<file path="config.mk">
export PLATFORM = asap7
export DESIGN_NAME = uart_tx_fifo_drain
export DESIGN_NICKNAME = d
export VERILOG_FILES = /design/src/rtl/uart_tx_fifo_drain.sv
export SDC_FILE = /design/constraint.sdc
export NUM_CORES = 1
export LEC_CHECK = 0
export BUFFER_PORTS_ARGS = -buffer_cell BUFx2_ASAP7_75t_R
export CAP_MARGIN = 20
export CELL_PAD_IN_SITES_DETAIL_PLACEMENT = 1
export CELL_PAD_IN_SITES_GLOBAL_PLACEMENT = 1
export CORE_MARGIN = 1.2
export CORE_UTILIZATION = 41
export CORNER = TC
export CTS_CLUSTER_SIZE = 14
export DETAILED_ROUTE_END_ITERATION = 10
export GPL_TIMING_DRIVEN = 0
export PLACE_DENSITY_LB_ADDON = 0.3
export SYNTH_ARGS = -nofsm -noshare
export SYNTH_HDL_FRONTEND = slang
export SYNTH_SLANG_ARGS = --single-unit
</file>
<file path="constraint.sdc">
# times in ps, capacitances in fF
create_clock -name rclk -period 300 [get_ports rclk]
set_input_delay 75 -clock rclk [delete_from_list [all_inputs] [get_ports rclk]]
set_output_delay 75 -clock rclk [all_outputs]
set_load 5 [all_outputs]
</file>
<file path="src/rtl/uart_tx_fifo_drain.sv">
// UART transmit serializer that drains a TX FIFO read port back-to-back.
// Frame: start, DATA_WIDTH data bits LSB first, optional parity, stop; tx_out idles high.
module uart_tx_fifo_drain #(
  parameter int DATA_WIDTH   = 8,
  parameter int CLKS_PER_BIT = 16
) (
  input  logic                  rclk,
  input  logic                  rrst,
  input  logic                  empty,
  input  logic [DATA_WIDTH-1:0] rdata,
  output logic                  rinc,
  input  logic                  par_en,
  input  logic                  par_typ,
  output logic                  tx_out,
  output logic                  busy
);

  localparam int BAUD_W = $clog2(CLKS_PER_BIT);
  localparam int BIT_W  = (DATA_WIDTH > 1) ? $clog2(DATA_WIDTH) : 1;
  localparam logic [BAUD_W-1:0] BAUD_LAST = BAUD_W'(CLKS_PER_BIT - 1);
  localparam logic [BIT_W-1:0]  BIT_LAST  = BIT_W'(DATA_WIDTH - 1);

  typedef enum logic [2:0] {IDLE, START, DATA, PARITY, STOP} state_t;

  state_t                state, state_nxt;
  logic [BAUD_W-1:0]     baud_cnt, baud_nxt;
  logic [BIT_W-1:0]      bit_cnt, bit_nxt;
  logic [DATA_WIDTH-1:0] shift, shift_nxt;
  logic                  par_en_q, par_en_nxt;
  logic                  par_bit, par_bit_nxt;
  logic                  tx_nxt, busy_nxt;
  logic                  bit_end;

  assign bit_end = (baud_cnt == BAUD_LAST);

  // A pop happens from IDLE or on the final STOP cycle, which gives gap-free draining.
  assign rinc = !rrst && !empty && ((state == IDLE) || ((state == STOP) && bit_end));

  always_comb begin
    state_nxt   = state;
    baud_nxt    = ((state == IDLE) || bit_end) ? '0 : baud_cnt + 1'b1;
    bit_nxt     = bit_cnt;
    shift_nxt   = shift;
    par_en_nxt  = par_en_q;
    par_bit_nxt = par_bit;
    tx_nxt      = 1'b1;
    busy_nxt    = 1'b0;

    if (rinc) begin
      shift_nxt   = rdata;
      par_en_nxt  = par_en;
      par_bit_nxt = ^rdata ^ par_typ;
      baud_nxt    = '0;
      state_nxt   = START;
    end else begin
      case (state)
        START: begin
          if (bit_end) begin
            state_nxt = DATA;
            bit_nxt   = '0;
          end
        end
        DATA: begin
          if (bit_end) begin
            shift_nxt = shift >> 1;
            if (bit_cnt == BIT_LAST) state_nxt = par_en_q ? PARITY : STOP;
            else                     bit_nxt   = bit_cnt + 1'b1;
          end
        end
        PARITY: begin
          if (bit_end) state_nxt = STOP;
        end
        STOP: begin
          if (bit_end) state_nxt = IDLE;
        end
        default: state_nxt = IDLE;
      endcase
    end

    // Outputs are registered, so they are derived from the state being entered.
    busy_nxt = (state_nxt != IDLE);
    case (state_nxt)
      START:   tx_nxt = 1'b0;
      DATA:    tx_nxt = shift_nxt[0];
      PARITY:  tx_nxt = par_bit_nxt;
      default: tx_nxt = 1'b1;
    endcase
  end

  always_ff @(posedge rclk) begin
    if (rrst) begin
      state    <= IDLE;
      baud_cnt <= '0;
      bit_cnt  <= '0;
      shift    <= '0;
      par_en_q <= 1'b0;
      par_bit  <= 1'b0;
      tx_out   <= 1'b1;
      busy     <= 1'b0;
    end else begin
      state    <= state_nxt;
      baud_cnt <= baud_nxt;
      bit_cnt  <= bit_nxt;
      shift    <= shift_nxt;
      par_en_q <= par_en_nxt;
      par_bit  <= par_bit_nxt;
      tx_out   <= tx_nxt;
      busy     <= busy_nxt;
    end
  end

endmodule

</file>
* After elaboration in Yosys (flattened, before gate mapping)
Index checks and enable logic that the tools add are counted.
Operators by class: add/subtract/negate cells 2, equality and inequality tests 12, muxes and demuxes 17, bitwise logic cells 2, reduce and logical (&&, ||, !) cells 16
Operator list (count):
- two-way mux 3 bit | 10
- two-way mux 8 bit | 3
- == test 3 x 2 -> 1 bit, second input constant | 4
- case mux 3 bit (4 select lines) | 1
- XOR reduction 8 bit | 1
- == test 3 x 1 -> 1 bit, second input constant | 2
- == test 3 bit, second input constant | 2
- inequality test 2 bit, second input constant | 3
- case mux 3 bit (2 select lines) | 1
- nonzero test 2 bit | 3
- AND reduction 5 bit | 1
- adder 4 x 1 -> 4 bit, second input constant | 1
- == test 4 bit, second input constant | 1
- adder 3 x 1 -> 3 bit, second input constant | 1
- logical AND 1 bit | 3
- zero test 3 bit | 1
- case mux 1 bit (3 select lines) | 1
- nonzero test 3 bit | 1
- OR reduction 3 bit | 1
- zero test 1 bit | 2
- logical OR 1 bit | 2
- AND reduction 2 bit | 1
- two-way mux 1 bit | 1
- inverter 1 bit | 1
- XOR 1 bit | 1
Word-level totals: bits in registers 22, bits of input ports 13, output and inout bits 3, logic and storage cells 58

* Logic depth before layout (Yosys ltp)
Gate-level depths: netlist of run 1.
depth in word-level cells 7, depth in mapped cells 8, mapped depth without buffers 7

* Worst setup path after synthesis of run 1
OpenSTA, ideal clock, no wires.
path type register to output, from register baud_cnt[0], to output port rinc, data arrival time 230.0 ps, required time 225.0 ps, setup slack -5.0 ps, stages on the path, launching flop included 5, buffers on the path 1, cells stage by stage DFFHQNx1 OR4x2 AO21x1 INVx1 BUFx3
Between the ends: cells in the longest elaborated chain, start to end 4
Ends and longest elaborated chain:
- start: declaration | RTL line 26 | logic [BAUD_W-1:0] baud_cnt, baud_nxt;
- start signal: assignment | RTL line 102 | baud_cnt <= baud_nxt;
- == test 4 bit | RTL line 34 | assign bit_end = (baud_cnt == BAUD_LAST);
- logical AND 1 bit | RTL line 37 | assign rinc = !rrst && !empty && ((state == IDLE) || ((state == STOP) && bit_end));
- logical OR 1 bit | RTL line 37
- logical AND 1 bit | RTL line 37
- end: declaration | RTL line 11 | output logic rinc,
Every way passes these cells.

* Worst setup path after layout of run 1
from register baud_cnt[1], to output port rinc
The elaborated chain is that of the path after synthesis.

==> results of run 1 <==
-- per-stage QoR --
stage,setup slack (ps),std cells,instance area (µm²),TNS [ps]
after CTS,-0.545,199,20.3,-0.545
after detailed placement,-42.5,188,19.3,-68.0
after global placement,-38.9,188,19.3,-57.8
final,0.164,203,20.7,0
after global routing,-8.12,203,20.7,-8.12
after floorplan,1.01,127,16.8,0
-- cell type report --
| type | instances | share of cell area (%) |
|---|---|---|
| Sequential cell | 22 | 31.0 |
| Clock buffer | 3 | 1.06 |
| Inverter | 16 | 3.74 |
| Multi-Input combinational cell | 86 | 45.8 |
| Timing Repair Buffer | 29 | 11.6 |
| Buffer | 1 | 0.352 |
| Tap cell | 46 | 6.48 |
-- Yosys cell counts (3+ instances only) --
library cell	count	area share (%)
OR2x2	3	1.6
NOR2x1	9	4.7
XNOR2x2	7	6.7
AND3x1	11	5.7
OAI21x1	3	2.1
AO22x1	3	2.3
INVx1	14	3.6
AO21x1	4	2.1
NAND2x1	4	2.1
AND2x2	8	4.2
AOI21x1	5	3.5
OR3x1	9	4.7
AOI22x1	3	2.6
DFFHQNx1	22	38
OA21x2	5	3.0
-- per-layer routing --
layer  share of wire [%]  wire length (µm)
M2                    37               118
M3                    52               163
M4                   5.7                18
M5                   4.4                14
M6                     0                 0
M7                     0                 0
-- power by group through the flow --
stage | Sequential, mW | Clock [mW] | Combinational [mW]
after global routing | 0.0921 | 0.0389 | 0.0399
after detailed placement | 0.0959 | 0 | 0.0361
final | 0.0920 | 0.0353 | 0.0378
after global placement | 0.0958 | 0 | 0.0355
after CTS | 0.0918 | 0.0359 | 0.0384
after floorplan | 0.0957 | 0 | 0.0293
-- cell families after synthesis --
family | count (synthesis) | synth area share (%)
buffers and inverters | 19 | 5.73
AO/OA/AOI/OAI | 29 | 21.8
XOR/XNOR | 9 | 8.60
flip-flops | 22 | 38.2
AND/OR/NAND/NOR | 48 | 25.6
-- what timing repair did --
action,4_1_cts,5_1_grt
setup buffers,9,5
gates resized for setup,8,0
setup endpoints to repair,4,2
pin swaps,2,2
-- worst max-delay path: stages, from the launching register on --
cell and delay, ps:
DFFHQNx1 60, OR4x2 54, AO21x2 33, INVx4 10, BUFx6f 18
-- path summary, 6_finish.rpt --
path	slack (ps)	to	cells past startpoint	from
max	0.2	rinc	4	baud_cnt[1]$_SDFF_PP0_
min	48	shift[2]$_SDFFE_PP0P_	3	rdata[2]
max reg2reg	20	tx_out$_SDFF_PP1_	8	baud_cnt[0]$_SDFF_PP0_
min reg2reg	53	bit_cnt[2]$_SDFFE_PP0P_	1	bit_cnt[2]$_SDFFE_PP0P_
-- flip-flops by register name, indices dropped and copies added, names as in the netlist --
register  flops
state         3
par_en_q      1
bit_cnt       3
busy          1
shift         8
baud_cnt      4
par_bit       1
tx_out        1
==> results.md, run 1 <==
* Wirelength, routed at ~320 µm
* Max cap viols at 0
* Vias in the first global route at 1225
* Post-layout min period at between 200 and 300 ps
* Synthesized area at 16.8 µm²
* Final setup viols at 0
* Vias per inst at 5.71
* Pwr Total at 165 µW
* FF+latch count, synth at 22
* M3 Usage GRT at 11.8%
* Antenna-violating nets left at 0
* Clock edge transition at the registers on the reported setup and hold paths at 35 ps
* Worst path arrival time at between 200 and 250 ps
* CTS sink count at 22
* Clock Path Buffers at 2
* DIE HEIGHT at 8.80 µm
* DR vias at 1160
* Pleak at 18.9 nW
* WL/cell at around 1.6 µm
* Clk Latency, worst-skew pair at 47 ps
* Setup crit end kind: output port
* DRT Pass-1 Iters at 2
* CTS Hold Bufs at 0
* M2 GRT Util at 9.63%
* Register area at around 6.4 µm²
* Slew headroom at 81.0%
* Starting density of the core at 42.8%
* Pin count of the biggest net entering global routing at 15
* H-tree depth at 1
* Status: finished clean
* Synth Flop Type: DFFHQNx1
* Most frequent cells in the layout: DFFHQNx1, BUFx2, BUFx3
* Remaining global-route overflow at 0
* Final Util at 52.7%
* Die footprint at 77.4 µm²
* IO Count at 16
* Layout area overhead at 23.3%
* GR peak layer: M3
* Crit Path Max Fanout at 4
* Final Skew at about 3.6 ps
* Worst EP required at between 200 and 250 ps
* Clock share of power at 21.4%
* RSZ-0062 raised after global routing: yes
* P_sw at 43.7 µW
* DR DRC count at 0
* Int Power at roughly 120 µW
* First-pass GRT wire length at about 520 µm
* Power per standard cell area at about 8000 mW/mm²
* M4 Usage GRT at 1.81%
* Hold WC Path Type: in -> reg
* Post-synth ARST share at 0%
* Placer Congestion at 0.471
* Fin. Hold Viols at 0
* Kind of start point of the critical path: flop
* WS Path Type: reg -> out
* Max-slew violation count at 0
* Sw frac at 26.5%
* HPWL Detailed at 238 µm
* Seq/Total Area, Yosys at 38.2%
* CTS root buf: BUFx2
* Unique masters post-synth at 26
* Core Box Area at approximately 39 µm²
* DIE WIDTH at roughly 8.8 µm
* Seq pwr share at 55.7%
* Worst-margin pin slew at 60.7 ps
* Fmax at about 3300 MHz
* Share of cells above drive strength 1 at between 40% and 50%
* Gate power share at 22.9%
* Drt first-iter violations at 22
* Fill cells at 282
* Multi-input logic area at between 9 and 10 µm²
* GRT Total Usage at 5.31%
* Total CTS buffers at 3
* Part of the cycle the worst path needs at 99.9%
* I/O Buffers at 15
* Row count at 23
* Hold WS at 48.0 ps
* Syn_nets at 140
* Commonest non-fill, non-tap cell in the layout: DFFHQNx1
* Nets@finish at 172
* Diode count at 0
* Syn avg cell area at 0.132 µm²
* Post-Synthesis Cells at 127
* TritonCTS clock tree: built
* Peak VDD IR at 1.97 mV
* Synth warn at 1
Power figures use the tool's default switching activity.
==> inputs of run 2 (changes only) <==
Settings changed: REMOVE_ABC_BUFFERS set to 1.
==> run 2 against run 1 <==
  * Final cell count rose by 0.49%
  * Critical path type unchanged
  * Critical path depth did not move
  * Worst hold slack got worse by 0.45 ps
  * Die area did not move
  * Largest power group unchanged
  * Highest routed layer unchanged
  * Clock-buffer cell count rose by 1
  * Global-route usage rose by 0.14 points
==> results.md, run 2 (same netlist as run 1, synthesis figures left out) <==
* Clock edge transition at the registers on the reported setup and hold paths at 40 ps (+5 ps)
* Commonest non-fill, non-tap cell in the layout: DFFHQNx1
* Delay-heaviest family, CP: flip-flops
* Biggest register: shift
* Pin count of the biggest net entering global routing at 15 (unchanged)
* CTS root buf: BUFx2
* Layout area overhead at 23.8%
* H-tree depth at 1 (unchanged)
* Remaining global-route overflow at 0 (unchanged)
* Placer Congestion at 0.496 (+5.2%)
* Multi-input logic area at 9.42 µm² (-0.62%)
* I/O Buffers at 15 (unchanged)
* Fin. Hold Viols at 0 (unchanged)
* Max-slew violation count at 0 (unchanged)
* Kind of start point of the critical path: flop
* WS Path Type: reg -> out
* Worst path arrival time at 224 ps (about the same)
* DR vias at 1190 (+2.6%)
* Pleak at 19.1 nW (+1.1%)
* Crit Path Max Fanout at 2 (-2)
* Int Power at 127 µW (+4.9%)
* CTS Hold Bufs at 0 (unchanged)
* Core Box Area at 39.2 µm² (unchanged)
* Largest register FFs at 8 (unchanged)
* IO Count at 16 (unchanged)
* Peak VDD IR at 2.42 mV (+23%)
* DIE WIDTH at 8.80 µm (unchanged)
* Sw frac at 26.7% (+0.26 points)
* Total CTS buffers at 3 (unchanged)
* Fmax at 3350 MHz (+0.36%)
* Worst path bufs/invs at 2 (unchanged)
* Hold WC Path Type: in -> reg
* Worst EP required at 225 ps (about the same)
* Share of cells above drive strength 1 at 45.6% (+0.35 points)
* Max incr delay on CP at 61 ps (about the same)
* Setup crit end kind: output port
* HPWL Detailed at 232 µm (-2.4%)
* Fill cells at 279 (-1.1%)
* Nets@finish at 172 (unchanged)
* Wirelength, routed at 327 µm (+3.8%)
* Starting density of the core at 42.8% (unchanged)
* Clk Latency, worst-skew pair at 49 ps (+2 ps)
* Worst-margin pin slew at 67.3 ps (+6.66 ps)
* Top routing layer used: M5
* Most frequent cells in the layout: DFFHQNx1, BUFx2, BUFx3
* Gate power share at 22.1% (-0.8 points)
* Drt first-iter violations at 9 (-59%)
* Status: finished clean
* Slew headroom at 79.0% (-2.1 points)
* Die footprint at 77.4 µm² (unchanged)
* Detail Route M4 WL at 20 µm (+11%)
* Power per standard cell area at 8370 mW/mm² (+4.8%)
* Vias per inst at 5.83 (+2.1%)
* CP cell instances: OR4x2 > AO21x2 > INVx4 > BUFx6f
* Final Util at 53.0% (+0.22 points)
* M2 wire length at 129 µm (+9.3%)
* Setup TNS at 0 ps (unchanged)
* Clock share of power at 25.1% (+3.7 points)
* RSZ-0062 raised after global routing: yes
* CTS sink count at 22 (unchanged)
* CP max-delay cell: DFFHQNx1
* DIE HEIGHT at 8.80 µm (unchanged)
* Part of the cycle the worst path needs at 99.6% (-0.36 points)
* DR DRC count at 0 (unchanged)
* Row count at 23 (unchanged)
* Register area at 6.43 µm² (+0.23%)
* GRT Total Usage at 5.45% (+0.14 points)
* Regs by FF count: shift (8), baud_cnt (4)
* Max cap viols at 0 (unchanged)
* Diode count at 0 (unchanged)
* Vias in the first global route at 1252 (+2.2%)
* Final setup viols at 0 (unchanged)
* Antenna-violating nets left at 0 (unchanged)
* TritonCTS clock tree: built
* Clock Path Buffers at 2 (unchanged)
* Seq pwr share at 52.8% (-2.9 points)
* P_sw at 46.5 µW (+6.3%)
* Final Skew at 4.97 ps (+1.33 ps)
* WL/cell at 1.60 µm (+3.3%)
* Post-layout min period at 299 ps (-1.07 ps)
* Routed wl M3 at 167 µm (+2.5%)
* First-pass GRT wire length at 544 µm (+4.2%)
* DRT Pass-1 Iters at 2 (unchanged)
run 2: changes by cell type in the layout (fill, tap and decap cells not counted), sizes merged:
cell	previous run	this run
BUF	33	34
run 2: routing by layer:
| layer | vias to the layer above | global-route usage, % |
|---|---|---|
| M5 | 0 | 2.00 |
| M4 | 9 | 2.08 |
| M7 | - | 0 |
| M6 | 0 | 0 |
| M3 | 46 | 12.2 |
| M1 | 491 | - |
| M2 | 644 | 10.0 |
run 2: power groups by stage:
| stage | logic [mW] | registers, mW | clock network, mW |
|---|---|---|---|
| finish | 0.0384 | 0.0919 | 0.0437 |
| global placement | 0.0338 | 0.0964 | 0 |
| floorplan | 0.0270 | 0.0962 | 0 |
| detailed placement | 0.0345 | 0.0965 | 0 |
| global route | 0.0402 | 0.0921 | 0.0467 |
| CTS | 0.0375 | 0.0919 | 0.0441 |
run 2: path summary, 6_finish.rpt:
path	start	end	slack (ps)	depth (start not counted)
setup / recovery	baud_cnt[3]$_SDFF_PP0_	rinc	1	4
hold reg to reg	bit_cnt[2]$_SDFFE_PP0P_	bit_cnt[2]$_SDFFE_PP0P_	51	1
setup reg to reg	baud_cnt[3]$_SDFF_PP0_	tx_out$_SDFF_PP1_	3	7
hold / removal	rdata[6]	shift[6]$_SDFFE_PP0P_	48	3
run 2: per-stage QoR:
step                      instance area, µm²  setup WS, ps  std cells  hold slack (ps)  power, mW
after global placement                  19.0         -86.3        185             52.9      0.130
after floorplan                         16.5         -24.4        124             51.1      0.123
after CTS                               20.4          1.15        200             47.0      0.174
after global routing                    20.8         -5.26        204             45.1      0.179
after detailed placement                19.0         -89.2        185             53.6      0.131
final                                   20.8          1.23        204             47.6      0.174
run 2: repair_timing:
item / in CTS / in global routing
resized for setup: 7 / 1
setup buffers: 11 / 4
pin swaps: 4 / 1
endpoints found under the setup margin: 12 / 2
run 2: area by class of cell:
class | count | share of cell area (%)
timing repair buffer | 30 | 11.9
sequential | 22 | 30.9
clock buffer | 4 | 1.61
multi-input combinational | 86 | 45.3
tap | 46 | 6.46
inverter | 16 | 3.72
run 2: worst min-delay path: stages:
cell	delay [ps]
BUFx2	18
AOI22x1	12
AOI21x1	10
==> inputs of run 3 (changes only) <==
Settings changed: PLACE_DENSITY set to 0.78, PLACE_DENSITY_LB_ADDON 0.3 to unset.
==> run 3 against run 2 <==
  * The run now ends with negative setup slack unresolved
  * Clock power shrank 18%
  * Register-to-register slack gained 2 ps
  * Critical path depth is the same
  * Design area shrank 0.77%
  * First-iteration DRC count shrank 33%
  * Final cell count shrank 0.98%
  * Flip-flop and latch count is the same
  * Global-route usage shrank 0.34 points
  * Via count shrank 1.2%
  * Power shrank 5.1%
==> results.md, run 3 (same netlist as run 1, synthesis figures left out) <==
* Status: finished with violations
* Failing checks: negative setup slack
* CP cell instances: OR4x2 > AO21x2 > INVx3 > BUFx6f
* GRT Total Usage at 5.10% (-0.34 points)
* Regs by FF count: shift (8), baud_cnt (4)
* Pin count of the biggest net entering global routing at 15 (unchanged)
* Clock Path Buffers at 2 (unchanged)
* Worst path arrival time at 225 ps (+2 ps)
* Nets@finish at 171 (-0.58%)
* CTS sink count at 22 (unchanged)
* Worst-margin pin slew at 66.1 ps (-1.26 ps)
* Kind of start point of the critical path: flop
* Share of cells above drive strength 1 at 44.9% (-0.70 points)
* Pleak at 18.9 nW (-0.80%)
* Layout area overhead at 22.8%
* DRT Pass-1 Iters at 2 (unchanged)
* First-pass GRT wire length at 504 µm (-7.4%)
* Wirelength, routed at 310 µm (-5.2%)
* Clock edge transition at the registers on the reported setup and hold paths at 36 ps (-4 ps)
* CTS root buf: BUFx2
* Setup crit end kind: output port
* Max-slew violation count at 0 (unchanged)
* Max incr delay on CP at 60 ps (about the same)
* I/O Buffers at 15 (unchanged)
* Setup ws final at -0.303 ps (-1.53 ps)
* Slew headroom at 79.3% (+0.39 points)
* Fmax at 3330 MHz (-0.51%)
* DR DRC count at 0 (unchanged)
* Remaining global-route overflow at 0 (unchanged)
* DR vias at 1176 (-1.2%)
* Drt first-iter violations at 6 (-3)
* Die footprint at 77.4 µm² (unchanged)
* WS Path Type: reg -> out
* TritonCTS clock tree: built
* Total CTS buffers at 3 (unchanged)
* Power per standard cell area at 8010 mW/mm² (-4.3%)
* HPWL Detailed at 225 µm (-3.1%)
* Most frequent cells in the layout: DFFHQNx1, BUFx2, INVx1, BUFx3, AND3x1
* Clk Latency, worst-skew pair at 47 ps (-2 ps)
* Largest register FFs at 8 (unchanged)
* Hold WC Path Type: in -> reg
* Vias in the first global route at 1187 (-5.2%)
* Post-layout min period at 300 ps (+1.53 ps)
* Commonest non-fill, non-tap cell in the layout: DFFHQNx1
* Delay-heaviest family, CP: flip-flops
* Core Box Area at 39.2 µm² (unchanged)
* M3 Usage GRT at 11.1% (-1.1 points)
* Worst path bufs/invs at 2 (unchanged)
* DIE WIDTH at 8.80 µm (unchanged)
* Worst EP required at 225 ps (about the same)
* CTS Hold Bufs at 0 (unchanged)
* Diode count at 0 (unchanged)
* Max cap viols at 0 (unchanged)
* Crit Path Max Fanout at 3 (+1)
* GR peak layer: M3
* H-tree depth at 1 (unchanged)
* CP max-delay cell: DFFHQNx1
* Placed insts at 185 (unchanged)
* Peak VDD IR at 2.09 mV (-14%)
* IO Count at 16 (unchanged)
* Antenna-violating nets left at 0 (unchanged)
* Pwr Total at 165 µW (-5.1%)
* DIE HEIGHT at 8.80 µm (unchanged)
* Final Skew at 4.27 ps (-0.691 ps)
* M2 GRT Util at 9.98% (-0.024 points)
* Fin. Hold Viols at 0 (unchanged)
* M4 Usage GRT at 1.49% (-0.59 points)
* Row count at 23 (unchanged)
* Starting density of the core at 42.8% (unchanged)
* Part of the cycle the worst path needs at 100% (+0.51 points)
* Final setup viols at 1 (+1)
* Finished Layout Cells at 202 (-0.98%)
* Fill cells at 279 (unchanged)
* Placer Congestion at 0.475 (-4.3%)
* Biggest register: shift
* RSZ-0062 raised after global routing: yes
* Vias per inst at 5.82 (-0.20%)
* WL/cell at 1.53 µm (-4.3%)
[run 3: cell types whose count changed in the layout (fill, tap and decap cells not counted), sizes merged]
| cell | previous run | this run |
|---|---|---|
| BUF | 34 | 32 |
[run 3: report_power, final]
part	leakage (nW)	switching (mW)	internal, mW	total [mW]
clock network	0.205	0.0252	0.0105	0.0357
registers	4.92	0.00137	0.0906	0.0920
logic	13.8	0.0173	0.0202	0.0375
[run 3: final timing paths]
check / from / endpoint / slack [ps] / cells past startpoint
max: baud_cnt[1]$_SDFF_PP0_ / rinc / -0.3 / 4
min: rdata[2] / shift[2]$_SDFFE_PP0P_ / 48 / 3
max reg2reg: baud_cnt[1]$_SDFF_PP0_ / tx_out$_SDFF_PP1_ / 6 / 7
min reg2reg: bit_cnt[2]$_SDFFE_PP0P_ / bit_cnt[2]$_SDFFE_PP0P_ / 53 / 1
[run 3: final cells by class]
class                      count  area, µm²  area share (%)
tap                           46       1.34            6.51
timing repair buffer          29       2.45            11.9
inverter                      16      0.758            3.68
sequential                    22       6.43            31.2
multi-input combinational     86       9.42            45.7
clock buffer                   3      0.219            1.06
[run 3: what timing repair did]
item | in CTS | in global routing
pin swaps | 3 | 3
setup buffers | 12 | 2
gates resized for setup | 7 | 0
endpoints found under the setup margin | 12 | 2
[run 3: worst min-delay path: cells and delay by family]
kind,cells,cell delay [ps]
buf+inv,1,18
compound gates,2,21
[run 3: per-stage QoR]
| stage | hold slack [ps] | setup slack (ps) | utilization, % | setup TNS [ps] | cell area, µm² |
|---|---|---|---|---|---|
| final | 47.8 | -0.303 | 52.5 | -0.303 | 20.6 |
| after global routing | 44.2 | -7.92 | 52.5 | -7.92 | 20.6 |
| after CTS | 46.0 | -1.00 | 52.1 | -1.00 | 20.4 |
| after detailed placement | 54.5 | -93.5 | 48.4 | -576 | 19.0 |
| after global placement | 52.6 | -89.7 | 48.4 | -529 | 19.0 |
| after floorplan | 51.1 | -24.4 | - | -120 | 16.5 |
[run 3: metal layers]
| metal | share of wire, % | vias to the layer above | wire, µm |
|---|---|---|---|
| M1 | - | 488 | - |
| M2 | 39 | 635 | 122 |
| M3 | 51 | 39 | 159 |
| M4 | 5.2 | 14 | 16 |
| M5 | 3.9 | 0 | 12 |
| M6 | 0 | 0 | 0 |
| M7 | 0 | - | 0 |
